<file path="config.mk">
export PLATFORM = asap7
export DESIGN_NAME = ifm_fetch_ctrl
export DESIGN_NICKNAME = d
export VERILOG_FILES = /design/src/rtl/ifm_pkg.sv /design/src/rtl/ifm_addr_gen.sv /design/src/rtl/ifm_fetch_ctrl.sv
export SDC_FILE = /design/constraint.sdc
export NUM_CORES = 1
export LEC_CHECK = 0
export BUFFER_PORTS_ARGS = -buffer_cell BUFx2_ASAP7_75t_R
export CAP_MARGIN = 15
export CELL_PAD_IN_SITES_DETAIL_PLACEMENT = 0
export CELL_PAD_IN_SITES_GLOBAL_PLACEMENT = 2
export CORE_MARGIN = 3
export CORE_UTILIZATION = 39
export CORNER = TC
export CTS_CLUSTER_DIAMETER = 5
export DETAILED_ROUTE_END_ITERATION = 7
export PLACE_DENSITY_LB_ADDON = 0.12
export SLEW_MARGIN = 20
export SYNTH_ARGS = -nofsm -noshare
export SYNTH_HDL_FRONTEND = slang
export SYNTH_HIERARCHICAL = 1
export SYNTH_MINIMUM_KEEP_SIZE = 0
export SYNTH_SLANG_ARGS = --single-unit
export TNS_END_PERCENT = 50
</file>
<file path="constraint.sdc">
# times in ps, capacitances in fF
create_clock -name clk -period 465 [get_ports clk]
set_input_delay 93 -clock clk [delete_from_list [all_inputs] [get_ports clk]]
set_output_delay 93 -clock clk [all_outputs]
set_load 3 [all_outputs]
</file>
<file path="src/rtl/ifm_pkg.sv">
// Shared definitions for the IFM fetch controller: FSM states, default
// window width and a width helper for derived counter sizes.
package ifm_pkg;

    typedef enum logic [2:0] {
        ST_IDLE,
        ST_FILL,
        ST_WAIT,
        ST_RUN,
        ST_DONE
    } ifm_state_e;

    localparam int unsigned IFM_TAPS_DEFAULT = 4;

    // Bits needed to represent values 0..v-1 (at least 1 bit).
    function automatic int unsigned clog2(input int unsigned v);
        int unsigned r;
        r = 0;
        for (int unsigned i = 0; i < 32; i++) begin
            if ((64'd1 << i) < 64'(v)) begin
                r = i + 1;
            end
        end
        return (r == 0) ? 1 : r;
    endfunction

endpackage

</file>
<file path="src/rtl/ifm_addr_gen.sv">
// Row / fetch-column counters and incremental SRAM address generation.
// Addresses advance by one per fetch; a new row restarts at base + IMG_W,
// so no multiplier is needed.
module ifm_addr_gen
    import ifm_pkg::*;
#(
    parameter int unsigned IMG_W  = 16,
    parameter int unsigned IMG_H  = 16,
    parameter int unsigned TAPS   = IFM_TAPS_DEFAULT,
    parameter int unsigned ADDR_W = 8,
    parameter int unsigned FC_W   = 5,
    parameter int unsigned ROW_W  = 4
) (
    input  logic              clk,
    input  logic              rst,
    input  logic              clear_i,
    input  logic              fetch_i,
    input  logic              next_row_i,
    output logic [ADDR_W-1:0] mem_addr_o,
    output logic [FC_W-1:0]   fc_o,
    output logic [ROW_W-1:0]  row_o,
    output logic              fill_last_o,
    output logic              row_end_o,
    output logic              row_last_o
);

    logic [FC_W-1:0]   fc_q,   fc_d;
    logic [ROW_W-1:0]  row_q,  row_d;
    logic [ADDR_W-1:0] base_q, base_d;
    logic [ADDR_W-1:0] addr_q, addr_d;

    // Next-state for counters: frame clear, row advance, or per-fetch step.
    always_comb begin
        fc_d   = fc_q;
        row_d  = row_q;
        base_d = base_q;
        addr_d = addr_q;
        if (clear_i) begin
            fc_d   = '0;
            row_d  = '0;
            base_d = '0;
            addr_d = '0;
        end else if (next_row_i) begin
            fc_d   = '0;
            row_d  = row_q + ROW_W'(1);
            base_d = base_q + ADDR_W'(IMG_W);
            addr_d = base_q + ADDR_W'(IMG_W);
        end else if (fetch_i) begin
            fc_d   = fc_q + FC_W'(1);
            addr_d = addr_q + ADDR_W'(1);
        end
    end

    // Counter registers with synchronous reset.
    always_ff @(posedge clk) begin
        if (rst) begin
            fc_q   <= '0;
            row_q  <= '0;
            base_q <= '0;
            addr_q <= '0;
        end else begin
            fc_q   <= fc_d;
            row_q  <= row_d;
            base_q <= base_d;
            addr_q <= addr_d;
        end
    end

    assign mem_addr_o  = addr_q;
    assign fc_o        = fc_q;
    assign row_o       = row_q;
    assign fill_last_o = (fc_q == FC_W'(TAPS - 1));
    assign row_end_o   = (fc_q == FC_W'(IMG_W));
    assign row_last_o  = (row_q == ROW_W'(IMG_H - 1));

endmodule

</file>
<file path="src/rtl/ifm_fetch_ctrl.sv">
// Sequences the TAPS-deep IFM shift buffer: fills it per row, presents
// windows to the PE array, refetches one pixel per accepted window and
// stalls on PE backpressure.
module ifm_fetch_ctrl
    import ifm_pkg::*;
#(
    parameter int unsigned IMG_W  = 16,
    parameter int unsigned IMG_H  = 16,
    parameter int unsigned TAPS   = IFM_TAPS_DEFAULT,
    parameter int unsigned ADDR_W = 8,
    parameter int unsigned IDX_W  = 4
) (
    input  logic              clk,
    input  logic              rst,
    input  logic              start_i,
    output logic              busy_o,
    output logic              done_o,
    output logic              mem_en_o,
    output logic [ADDR_W-1:0] mem_addr_o,
    output logic              ifm_read_o,
    output logic              win_valid_o,
    input  logic              win_ready_i,
    output logic [IDX_W-1:0]  win_row_o,
    output logic [IDX_W-1:0]  win_col_o
);

    localparam int unsigned FC_W  = clog2(IMG_W + 1);
    localparam int unsigned ROW_W = clog2(IMG_H);

    ifm_state_e        state_q, state_d;
    logic              ifm_read_q;
    logic              mem_en;
    logic              win_valid;
    logic              busy;
    logic              done;
    logic              clear;
    logic              next_row;
    logic [ADDR_W-1:0] addr;
    logic [FC_W-1:0]   fc;
    logic [ROW_W-1:0]  row;
    logic              fill_last;
    logic              row_end;
    logic              row_last;

    ifm_addr_gen #(
        .IMG_W  (IMG_W),
        .IMG_H  (IMG_H),
        .TAPS   (TAPS),
        .ADDR_W (ADDR_W),
        .FC_W   (FC_W),
        .ROW_W  (ROW_W)
    ) u_addr_gen (
        .clk         (clk),
        .rst         (rst),
        .clear_i     (clear),
        .fetch_i     (mem_en),
        .next_row_i  (next_row),
        .mem_addr_o  (addr),
        .fc_o        (fc),
        .row_o       (row),
        .fill_last_o (fill_last),
        .row_end_o   (row_end),
        .row_last_o  (row_last)
    );

    // State register and the one-cycle SRAM-latency shift strobe.
    always_ff @(posedge clk) begin
        if (rst) begin
            state_q    <= ST_IDLE;
            ifm_read_q <= 1'b0;
        end else begin
            state_q    <= state_d;
            ifm_read_q <= mem_en;
        end
    end

    // Next-state and control outputs; everything is forced low while rst is high.
    always_comb begin
        state_d   = state_q;
        mem_en    = 1'b0;
        win_valid = 1'b0;
        busy      = 1'b0;
        done      = 1'b0;
        clear     = 1'b0;
        next_row  = 1'b0;
        case (state_q)
            ST_IDLE: begin
                if (start_i) begin
                    clear   = 1'b1;
                    state_d = ST_FILL;
                end
            end
            ST_FILL: begin
                busy   = 1'b1;
                mem_en = 1'b1;
                if (fill_last) begin
                    state_d = ST_WAIT;
                end
            end
            // The last issued pixel shifts in this cycle and is visible next.
            ST_WAIT: begin
                busy    = 1'b1;
                state_d = ST_RUN;
            end
            ST_RUN: begin
                busy      = 1'b1;
                win_valid = 1'b1;
                if (win_ready_i) begin
                    if (!row_end) begin
                        mem_en  = 1'b1;
                        state_d = ST_WAIT;
                    end else if (!row_last) begin
                        next_row = 1'b1;
                        state_d  = ST_FILL;
                    end else begin
                        state_d = ST_DONE;
                    end
                end
            end
            ST_DONE: begin
                busy    = 1'b1;
                done    = 1'b1;
                state_d = ST_IDLE;
            end
            default: state_d = ST_IDLE;
        endcase
        if (rst) begin
            mem_en    = 1'b0;
            win_valid = 1'b0;
            busy      = 1'b0;
            done      = 1'b0;
            clear     = 1'b0;
            next_row  = 1'b0;
        end
    end

    assign busy_o      = busy;
    assign done_o      = done;
    assign mem_en_o    = mem_en;
    assign mem_addr_o  = rst ? '0 : addr;
    assign ifm_read_o  = ifm_read_q & ~rst;
    assign win_valid_o = win_valid;
    assign win_row_o   = win_valid ? IDX_W'(row) : '0;
    assign win_col_o   = win_valid ? IDX_W'(fc - FC_W'(TAPS)) : '0;

endmodule

</file>
Yosys cells after proc, flatten, opt, wreduce, memory -nomap -nowiden
Index checks and enable logic that the tools add are counted.
{"block": "totals", "ff_bits": 29, "input_bits": 4, "output_inout_bits": 21, "wordCells": 58}
{"block": "op_classes", "addsub": 5, "eq_ne": 10, "muxes": 29, "n_bitwise": 2, "reduce_logical": 6}
{"operator": "2-to-1 mux 8 bit", "n": 3}
{"operator": "2-to-1 mux 1 bit", "n": 17}
{"operator": "2-to-1 mux 3 bit", "n": 5}
{"operator": "case mux 3 bit (4 select lines)", "n": 1}
{"operator": "adder 8 x 1 -> 8 bit, second input constant", "n": 1}
{"operator": "adder 8 x 5 -> 8 bit, second input constant", "n": 1}
{"operator": "2-to-1 mux 4 bit", "n": 2}
{"operator": "== test 3 x 2 -> 1 bit, second input constant", "n": 2}
{"operator": "!= test 2 bit, second input constant", "n": 3}
{"operator": "adder 5 x 1 -> 5 bit, second input constant", "n": 1}
{"operator": "== test 5 x 2 -> 1 bit, second input constant", "n": 1}
{"operator": "== test 5 bit, second input constant", "n": 1}
{"operator": "adder 4 x 1 -> 4 bit, second input constant", "n": 1}
{"operator": "== test 4 bit, second input constant", "n": 1}
{"operator": "OR reduction 4 bit", "n": 1}
{"operator": "subtractor 4 x 3 -> 4 bit, second input constant", "n": 1}
{"operator": "== test 3 x 1 -> 1 bit, second input constant", "n": 1}
{"operator": "== test 3 bit, second input constant", "n": 1}
{"operator": "logical NOT 3 bit", "n": 1}
{"operator": "AND reduction 3 bit", "n": 1}
{"operator": "OR reduction 3 bit", "n": 1}
{"operator": "case mux 1 bit (2 select lines)", "n": 1}
{"operator": "nonzero test 2 bit", "n": 1}
{"operator": "OR reduction 2 bit", "n": 1}
{"operator": "other kinds (2)", "n": 2}

Longest topological paths before layout
Gate-level depths: netlist of the first run.
{"block": "logic_depth", "word_depth": 7, "depth_mapped": 10, "depth_no_buf": 9}

By module
The synthesis of the first run kept the hierarchy.
{"module": "ifm_addr_gen", "instances": 1, "cells_each": 127, "area_each_um2": 15.601, "seq_area_each_um2": 6.124}
{"module": "ifm_fetch_ctrl", "instances": 1, "cells_each": 56, "area_each_um2": 6.590, "seq_area_each_um2": 1.166}

Least setup slack after synthesis of the first run
OpenSTA, ideal clock, no wires.
{"block": "synth_timing", "path_kind": "reg-to-reg", "from": "register u_addr_gen.fc_q[4], in the netlist u_addr_gen/fc_o[4]", "to": "register u_addr_gen.addr_q[6], in the netlist u_addr_gen/mem_addr_o[6]", "setup_time_ps": 21.3, "arrival_time_ps": 280.6, "required_time_ps": 443.7, "setup_slack_ps": 163.1, "stages_incl_launch_ff": 10, "n_path_buf": 1, "synth_period_minus_slack_ps": 301.9, "path_cell_list": "DFFHQNx1 INVx1 AND5x1 INVx1 AO21x1 AND2x2 BUFx2 OR4x1 OA21x2 NAND3x1"}
{"block": "synth_between", "elab_chain_len": 6, "word_cells_on_any_way": 11, "cone_classes": "eq/ne (1); mux (9); reduce/logical (1)"}
{"element": "start, declared", "line_no": "ifm_addr_gen.sv:27", "text": "logic [FC_W-1:0] fc_q, fc_d;"}
{"element": "start signal, assigned", "line_no": "ifm_addr_gen.sv:57", "text": "fc_q <= '0;"}
{"element": "start signal, assigned", "line_no": "ifm_addr_gen.sv:62", "text": "fc_q <= fc_d;"}
{"element": "== test 5 bit", "line_no": "ifm_addr_gen.sv:73", "text": "assign row_end_o = (fc_q == FC_W'(IMG_W));"}
{"element": "net row_end", "line_no": "ifm_fetch_ctrl.sv:42", "text": "logic row_end;"}
{"element": "2-to-1 mux 1 bit", "line_no": "ifm_fetch_ctrl.sv:109", "text": "if (!row_end) begin"}
{"element": "2-to-1 mux 1 bit", "line_no": "ifm_fetch_ctrl.sv:108", "text": "if (win_ready_i) begin"}
{"element": "case mux 1 bit (2 select lines)", "line_no": "ifm_fetch_ctrl.sv:86", "text": "case (state_q)"}
{"element": "2-to-1 mux 1 bit", "line_no": "ifm_fetch_ctrl.sv:127", "text": "if (rst) begin"}
{"element": "net mem_en_o", "line_no": "ifm_fetch_ctrl.sv:18", "text": "output logic mem_en_o,"}
{"element": "nonzero test 2 bit (no source line)"}
{"element": "end signal, assigned", "line_no": "ifm_addr_gen.sv:65", "text": "addr_q <= addr_d;"}
{"element": "end, declared", "line_no": "ifm_addr_gen.sv:30", "text": "logic [ADDR_W-1:0] addr_q, addr_d;"}
The timed path passes the listed nets, and every way through them passes these cells.
A chain may end at the register's enable or synchronous reset.

Worst setup path in the final report of the first run
{"block": "layout_timing", "from": "register u_addr_gen.fc_q[0], in the netlist u_addr_gen/fc_o[0]", "to": "output port mem_en_o"}
{"block": "layout_between", "elab_chain_len": 5}
{"element": "== test 5 bit", "line_no": "ifm_addr_gen.sv:73"}
{"element": "net row_end", "line_no": "ifm_fetch_ctrl.sv:42"}
{"element": "2-to-1 mux 1 bit", "line_no": "ifm_fetch_ctrl.sv:109"}
{"element": "2-to-1 mux 1 bit", "line_no": "ifm_fetch_ctrl.sv:108"}
{"element": "case mux 1 bit (2 select lines)", "line_no": "ifm_fetch_ctrl.sv:86"}
{"element": "2-to-1 mux 1 bit", "line_no": "ifm_fetch_ctrl.sv:127"}
{"element": "end, declared", "line_no": "ifm_fetch_ctrl.sv:18"}
The timed path passes the listed nets, and every way through them passes these cells.

==> flow_metrics.py, run 1 <==
metrics = {
    "status": {
        "outcome": "finished clean",
    },
    "synthesis": {
        "syn_avg_cell_area_um2": 0.121,
        "synth_warnings": 33,
        "ys_ff_latch": 25,
        "syn_inst": 183,
        "ys_async_sr_fraction_pct": 0,
        "yosys-top-cells-area": "DFFHQNx1 33%, AND2x2 6.3%, INVx1 5.5%",
        "synth_area_leader_cell": "DFFHQNx1",
        "synthFlopType": "DFFHQNx1",
        "synth.top_cell.area_share_pct": 32.9,
        "ys_seq_area_share_pct": 32.9,
        "synth_area_um2": 22.2,
        "synthDistinctLibCells": 33,
        "syn-num-nets": 187,
    },
    "sta": {
        "fin_crit_sh_pct": 83.1,
        "max_freq_ghz": 2.59,
        "relSlewSlack_pct": 65.8,
        "finalHoldViolCount": 0,
        "worstMarginPinSlew_ps": 110,
        "rsz0062_at_grt": "false",
        "whs_ps": 71.2,
        "setup-tns-final_ps": 0,
        "setup_viol": 0,
        "min_period_ps": 386,
        "drv_slew": 0,
        "skew_ps": 4.50,
    },
    "drt": {
        "drtIter0Drc": 21,
        "vias_per_cell": 5.89,
        "wl_m3_um": 211,
        "firstDrtPassIters": 2,
        "wire_per_inst_um": 1.75,
        "wl_m2_um": 189,
        "routed_wl_um": 454,
        "drc_errors": 0,
        "ant_nets": 0,
        "wl_m4_um": 36,
        "num_vias": 1525,
    },
    "clocking": {
        "htreeDepth": 1,
        "cts.clk_slew.worst_paths_ps": 45,
        "cts_tree": "done",
        "postCtsSetupRepairBufs": 0,
        "postCtsHoldBufs": 0,
        "cts_made_buffers": 3,
        "post_cts_resized": 0,
        "cts.path.max_buffers": 2,
        "cts-root-buf": "BUFx2",
        "cts.sinks": 25,
        "insertion_delay_ps": 51,
    },
    "global_routing": {
        "grt_start_max_net_pins": 16,
        "grt_pass1_wl_um": 725,
        "globalRoute.totalOverflow": 0,
        "grt_pass1_vias": 1496,
        "grt_use_total_pct": 3.02,
    },
    "floorplan": {
        "start_util_pct": 40.6,
        "rows": 27,
        "top_level_ports": 25,
        "die_y_um": 13.5,
        "core-area_um2": 54.7,
        "dieArea_um2": 183,
        "die_x_um": 13.5,
    },
    "layout": {
        "layout_commonest_cell": "INVx1",
        "fill_cells": 293,
        "drive_gt1_share_pct": 42.0,
        "fin_area_um2": 25.3,
        "n_antenna_cell": 0,
        "syn_to_final_growth_pct": 13.8,
        "finalNetCount": 210,
        "mostFrequentLayoutCells": "28 x INVx1, 27 x BUFx2, 25 x DFFHQNx1, 16 x AND2x2, 13 x AND3x1",
    },
    "worst_hold_path": {
        "hold_path_class": "flop to flop",
    },
    "worst_setup_path": {
        "worstPathRequired_ps": 372,
        "worst-setup-path-type": "flop to output port",
        "start_kind": "flop",
        "worstSetupEndpointType": "output port",
        "path_max_fanout": 12,
        "arrival_ps": 293,
    },
    "placement": {
        "io_buffer_count": 24,
        "dpl.hpwl_um": 361,
        "globalplace.congestion": 0.534,
        "postPlaceCellArea_um2": 24.8,
    },
    "run": {
        "drv_cap": 0,
    },
    "power": {
        "leakage_nw": 25.5,
        "p_per_area_nw_per_um2": 4360,
        "ir_drop_mv": 1.06,
    },
}
final cells by class:
class	count	area, um2	share of cell area, %
clock buffers	4	0.423	1.67
inverters	30	1.37	5.43
multi-input cells	120	12.7	50.2
flip-flops and latches	25	7.29	28.9
well taps	54	1.57	6.24
repair buffers	26	1.92	7.62
metrics by stage:
| step | util (%) | setup slack (ps) | power (W) | cells |
|---|---|---|---|---|
| floorplan | - | 163 | 0.0000752 | 183 |
| detailed placement | 45.4 | 76.0 | 0.0000771 | 255 |
| finish | 46.1 | 78.6 | 0.000110 | 259 |
| global route | 46.1 | 67.8 | 0.000113 | 259 |
| global placement | 45.4 | 83.3 | 0.0000770 | 255 |
| CTS | 46.1 | 77.2 | 0.000111 | 259 |
worst max-delay path: stages (launching register included):
cell and delay [ps]:
DFFHQNx1 78, AND5x1 48, INVx1 16, AO21x1 26, AND2x2 37, BUFx2 35
path summary, 6_finish.rpt:
| path | from | end | slack [ps] | cells past startpoint |
|---|---|---|---|---|
| hold reg to reg | u_addr_gen/base_q[7] | u_addr_gen/base_q[7] | 71 | 2 |
| setup / recovery | u_addr_gen/fc_o[0] | mem_en_o | 79 | 5 |
| hold / removal | u_addr_gen/base_q[7] | u_addr_gen/base_q[7] | 71 | 2 |
| setup reg to reg | u_addr_gen/fc_o[0] | u_addr_gen/fc_o[3] | 136 | 8 |
logic make-up (layout without fill, tap and decap cells):
group                     Yosys count  in the layout  share of synthesized area (%)
AOI/OAI and AO/OA                  29             29                           14.3
and+or+nand+nor                    83             83                           37.0
buffers and inverters              38             60                           10.1
DFF                                25             25                           32.9
xor gates and xnor gates            8              8                           5.78
cells in the mapped netlist (all sizes together) (3+ instances only):
library cell,n
INV,30
OR2,3
AND2,24
OR3,8
BUF,8
OA211,3
AND4,4
NOR2,7
OAI21,4
AO21,7
DFFHQN,25
OR4,8
AND3,13
OA21,11
OR5,3
XNOR2,7
NAND2,9
AND5,3
registers in the layout, summed over array words and instances (netlist names):
| register | count |
|---|---|
| ifm_read_q | 1 |
| state_q | 3 |
| u_addr_gen/base_q | 4 |
| u_addr_gen/fc_o | 5 |
| u_addr_gen/mem_addr_o | 8 |
| u_addr_gen/row_o | 4 |
report_power, final:
group | total [W] | leakage [nW] | internal, W | switching, W
clock network | 0.0000360 | 0.512 | 0.0000157 | 0.0000203
registers | 0.0000649 | 5.49 | 0.0000638 | 0.00000106
logic | 0.00000915 | 19.5 | 0.00000386 | 0.00000528
total | 0.000110 | 25.5 | 0.0000834 | 0.0000266
metal layers:
metal	share of wire, %	track usage [%]
M7	0	0
M6	0	0
M5	3.3	0.911
M4	7.9	1.40
M3	46	5.69
M2	42	6.68
(Power assumes the default switching activity.)
==> inputs of run 2 (changes only) <==
- ABC_AREA: unset -> 1
- CORE_UTILIZATION: 39 -> 37
- clock period: 465 -> 380 ps (I/O delays scaled with it)
==> run 2 against run 1 <==
Global-route usage is 0.088 points lower. Combinational power grew to 3.9 times the previous value. Core utilization is 1.7 points lower. Sequential cell count stayed put. Power is 66% higher. Non-clock buffer count is 1 higher. Largest cell class unchanged. Critical path depth is 2 higher.
==> flow_metrics.py, run 2 <==
metrics = {
    "sta": {
        "worstMarginPinSlew_ps": 105,
        "drv_slew": 0,
        "whs_ps": 40.7,
        "finalHoldViolCount": 0,
        "setup_viol": 0,
        "rsz0062_at_grt": "false",
        "fin_crit_sh_pct": 95.3,
        "setup-tns-final_ps": 0,
        "relSlewSlack_pct": 67.1,
        "min_period_ps": 362,
        "skew_ps": 4.91,
        "max_freq_ghz": 2.76,
    },
    "power": {
        "p_int_w": 0.000129,
        "p_sw_w": 0.0000533,
        "p_per_area_nw_per_um2": 6480,
        "power_frac_comb_pct": 19.7,
        "power.total_w": 0.000182,
        "p_clk_share_pct": 33.1,
        "leakage_nw": 26.5,
        "ir_drop_mv": 1.66,
        "power.share.sequential_pct": 47.2,
        "sw_frac_of_total_pct": 29.2,
    },
    "floorplan": {
        "die_x_um": 14.1,
        "die_y_um": 14.1,
        "dieArea_um2": 200,
        "core-area_um2": 63.4,
        "start_util_pct": 38.7,
        "top_level_ports": 25,
        "rows": 29,
    },
    "layout": {
        "mostFrequentLayoutCells": "28 x INVx1, 27 x BUFx2, 25 x NOR2x1, 25 x DFFHQNx1, 22 x AND2x2",
        "multi_input_area_um2": 14.6,
        "largest_reg_flops": 8,
        "fin_util_pct": 44.4,
        "n_antenna_cell": 0,
        "finalNetCount": 237,
        "layout_commonest_cell": "INVx1",
        "fill_cells": 356,
        "syn_to_final_growth_pct": 14.8,
        "drive_gt1_share_pct": 36.6,
        "seqCellArea_um2": 7.29,
    },
    "synthesis": {
        "synth_warnings": 33,
        "synth_area_leader_cell": "DFFHQNx1",
        "syn_inst": 207,
        "ys_seq_area_share_pct": 29.7,
        "synth.most_common_cell": "INVx1",
        "yosys-top-cells-area": "DFFHQNx1 30%, NOR2x1 8.9%, AND2x2 7.8%",
        "synthDistinctLibCells": 31,
        "synthFlopType": "DFFHQNx1",
        "synth_area_um2": 24.5,
        "ys_ff_latch": 25,
        "syn-num-nets": 211,
        "syn_avg_cell_area_um2": 0.119,
        "synthTopCellsByCount": "28 x INVx1, 25 x DFFHQNx1, 25 x NOR2x1, 22 x AND2x2, 17 x NAND2x1",
        "ys_async_sr_fraction_pct": 0,
        "synth.top_cell.area_share_pct": 29.7,
    },
    "status": {
        "outcome": "finished clean",
    },
    "drt": {
        "wl_m4_um": 34,
        "wire_per_inst_um": 1.61,
        "drc_errors": 0,
        "vias_per_cell": 5.52,
        "num_vias": 1602,
        "routed_wl_um": 468,
        "ant_nets": 0,
        "drtIter0Drc": 40,
        "wl_m2_um": 189,
        "firstDrtPassIters": 2,
        "wl_m3_um": 224,
    },
    "worst_setup_path": {
        "worst-setup-path-type": "flop to flop",
        "worstSetupEndpointType": "flop",
        "worstPathRequired_ps": 420,
        "start_kind": "flop",
        "path_max_fanout": 7,
        "arrival_ps": 402,
    },
    "clocking": {
        "htreeDepth": 1,
        "cts.sinks": 25,
        "cts_tree": "done",
        "cts_made_buffers": 3,
        "postCtsHoldBufs": 0,
        "cts-root-buf": "BUFx2",
        "insertion_delay_ps": 52,
        "cts.clk_slew.worst_paths_ps": 47,
        "cts.path.max_buffers": 2,
    },
    "global_routing": {
        "grt_pass1_wl_um": 758,
        "globalRoute.totalOverflow": 0,
        "grt_pass1_vias": 1590,
        "grt_start_max_net_pins": 16,
        "grt_use_total_pct": 2.93,
    },
    "run": {
        "drv_cap": 0,
    },
    "placement": {
        "io_buffer_count": 24,
        "dpl.hpwl_um": 392,
        "globalplace.congestion": 0.542,
    },
    "worst_hold_path": {
        "hold_path_class": "input port to flop",
    },
}
run 2: cell types whose count changed after synthesis, sizes merged, moves of 4 or more:
cell and change:
NAND2 +13, OR4 -8, NOR2 +23, OR3 -6, AOI21 +14, XNOR2 -5, OA21 -8, INV +6
AO21 +4, AND3 -4
run 2: worst max-delay path, stage by stage (launching register included):
cell and delay [ps]:
DFFHQNx1 74, AND5x1 44, INVx1 18, NOR2x1 20, AND5x1 84, NOR2x1 59, AO21x1 36, AOI21x1 13
run 2: metal layers:
metal	global-route usage, %	share of wire, %
M7	0	0
M6	0	0
M5	0.994	4.3
M4	1.46	7.3
M3	5.76	48
M2	6.06	40
run 2: final cells by class:
class,instances,area share [%]
tap,58,6.00
clock buffer,4,2.33
multi-input combinational,140,52.0
sequential,25,25.9
timing repair buffer,27,7.14
inverter,36,6.68
run 2: metrics by stage:
step / instance area [um2] / instances / setup WS, ps
finish: 28.2 / 290 / 17.8
global route: 28.2 / 290 / 4.30
CTS: 28.1 / 289 / 10.5
detailed placement: 27.4 / 285 / 17.6
global placement: 27.4 / 285 / 23.3
floorplan: 24.5 / 207 / 65.0
run 2: cells by family after synthesis:
| kind of cell | Yosys count | share of synthesized area, % |
|---|---|---|
| AO/OA/AOI/OAI | 34 | 14.8 |
| XOR/XNOR | 6 | 3.92 |
| buffers and inverters | 42 | 10.7 |
| flip-flops | 25 | 29.7 |
| AND/OR/NAND/NOR | 100 | 40.9 |
run 2: power groups by stage:
stage               logic (W)  registers, W  clock network, W
floorplan           0.0000328     0.0000884                 0
global placement    0.0000362     0.0000898                 0
detailed placement  0.0000363     0.0000898                 0
CTS                 0.0000365     0.0000861         0.0000616
global route        0.0000382     0.0000864         0.0000641
finish              0.0000360     0.0000861         0.0000604
run 2: path summary, 6_finish.rpt:
check | end | cells past startpoint | slack (ps) | startpoint
worst max-delay path | u_addr_gen/mem_addr_o[6] | 7 | 18 | u_addr_gen/fc_o[0]
worst min-delay path | state_q[1] | 2 | 41 | rst
worst max register to register | u_addr_gen/mem_addr_o[6] | 7 | 18 | u_addr_gen/fc_o[0]
worst min register to register | u_addr_gen/mem_addr_o[1] | 2 | 68 | u_addr_gen/mem_addr_o[1]
run 2: repair_timing:
item                       in CTS  in global routing
gates resized for setup         1                  0
setup buffers                   0                  1
setup endpoints to repair       1                  1
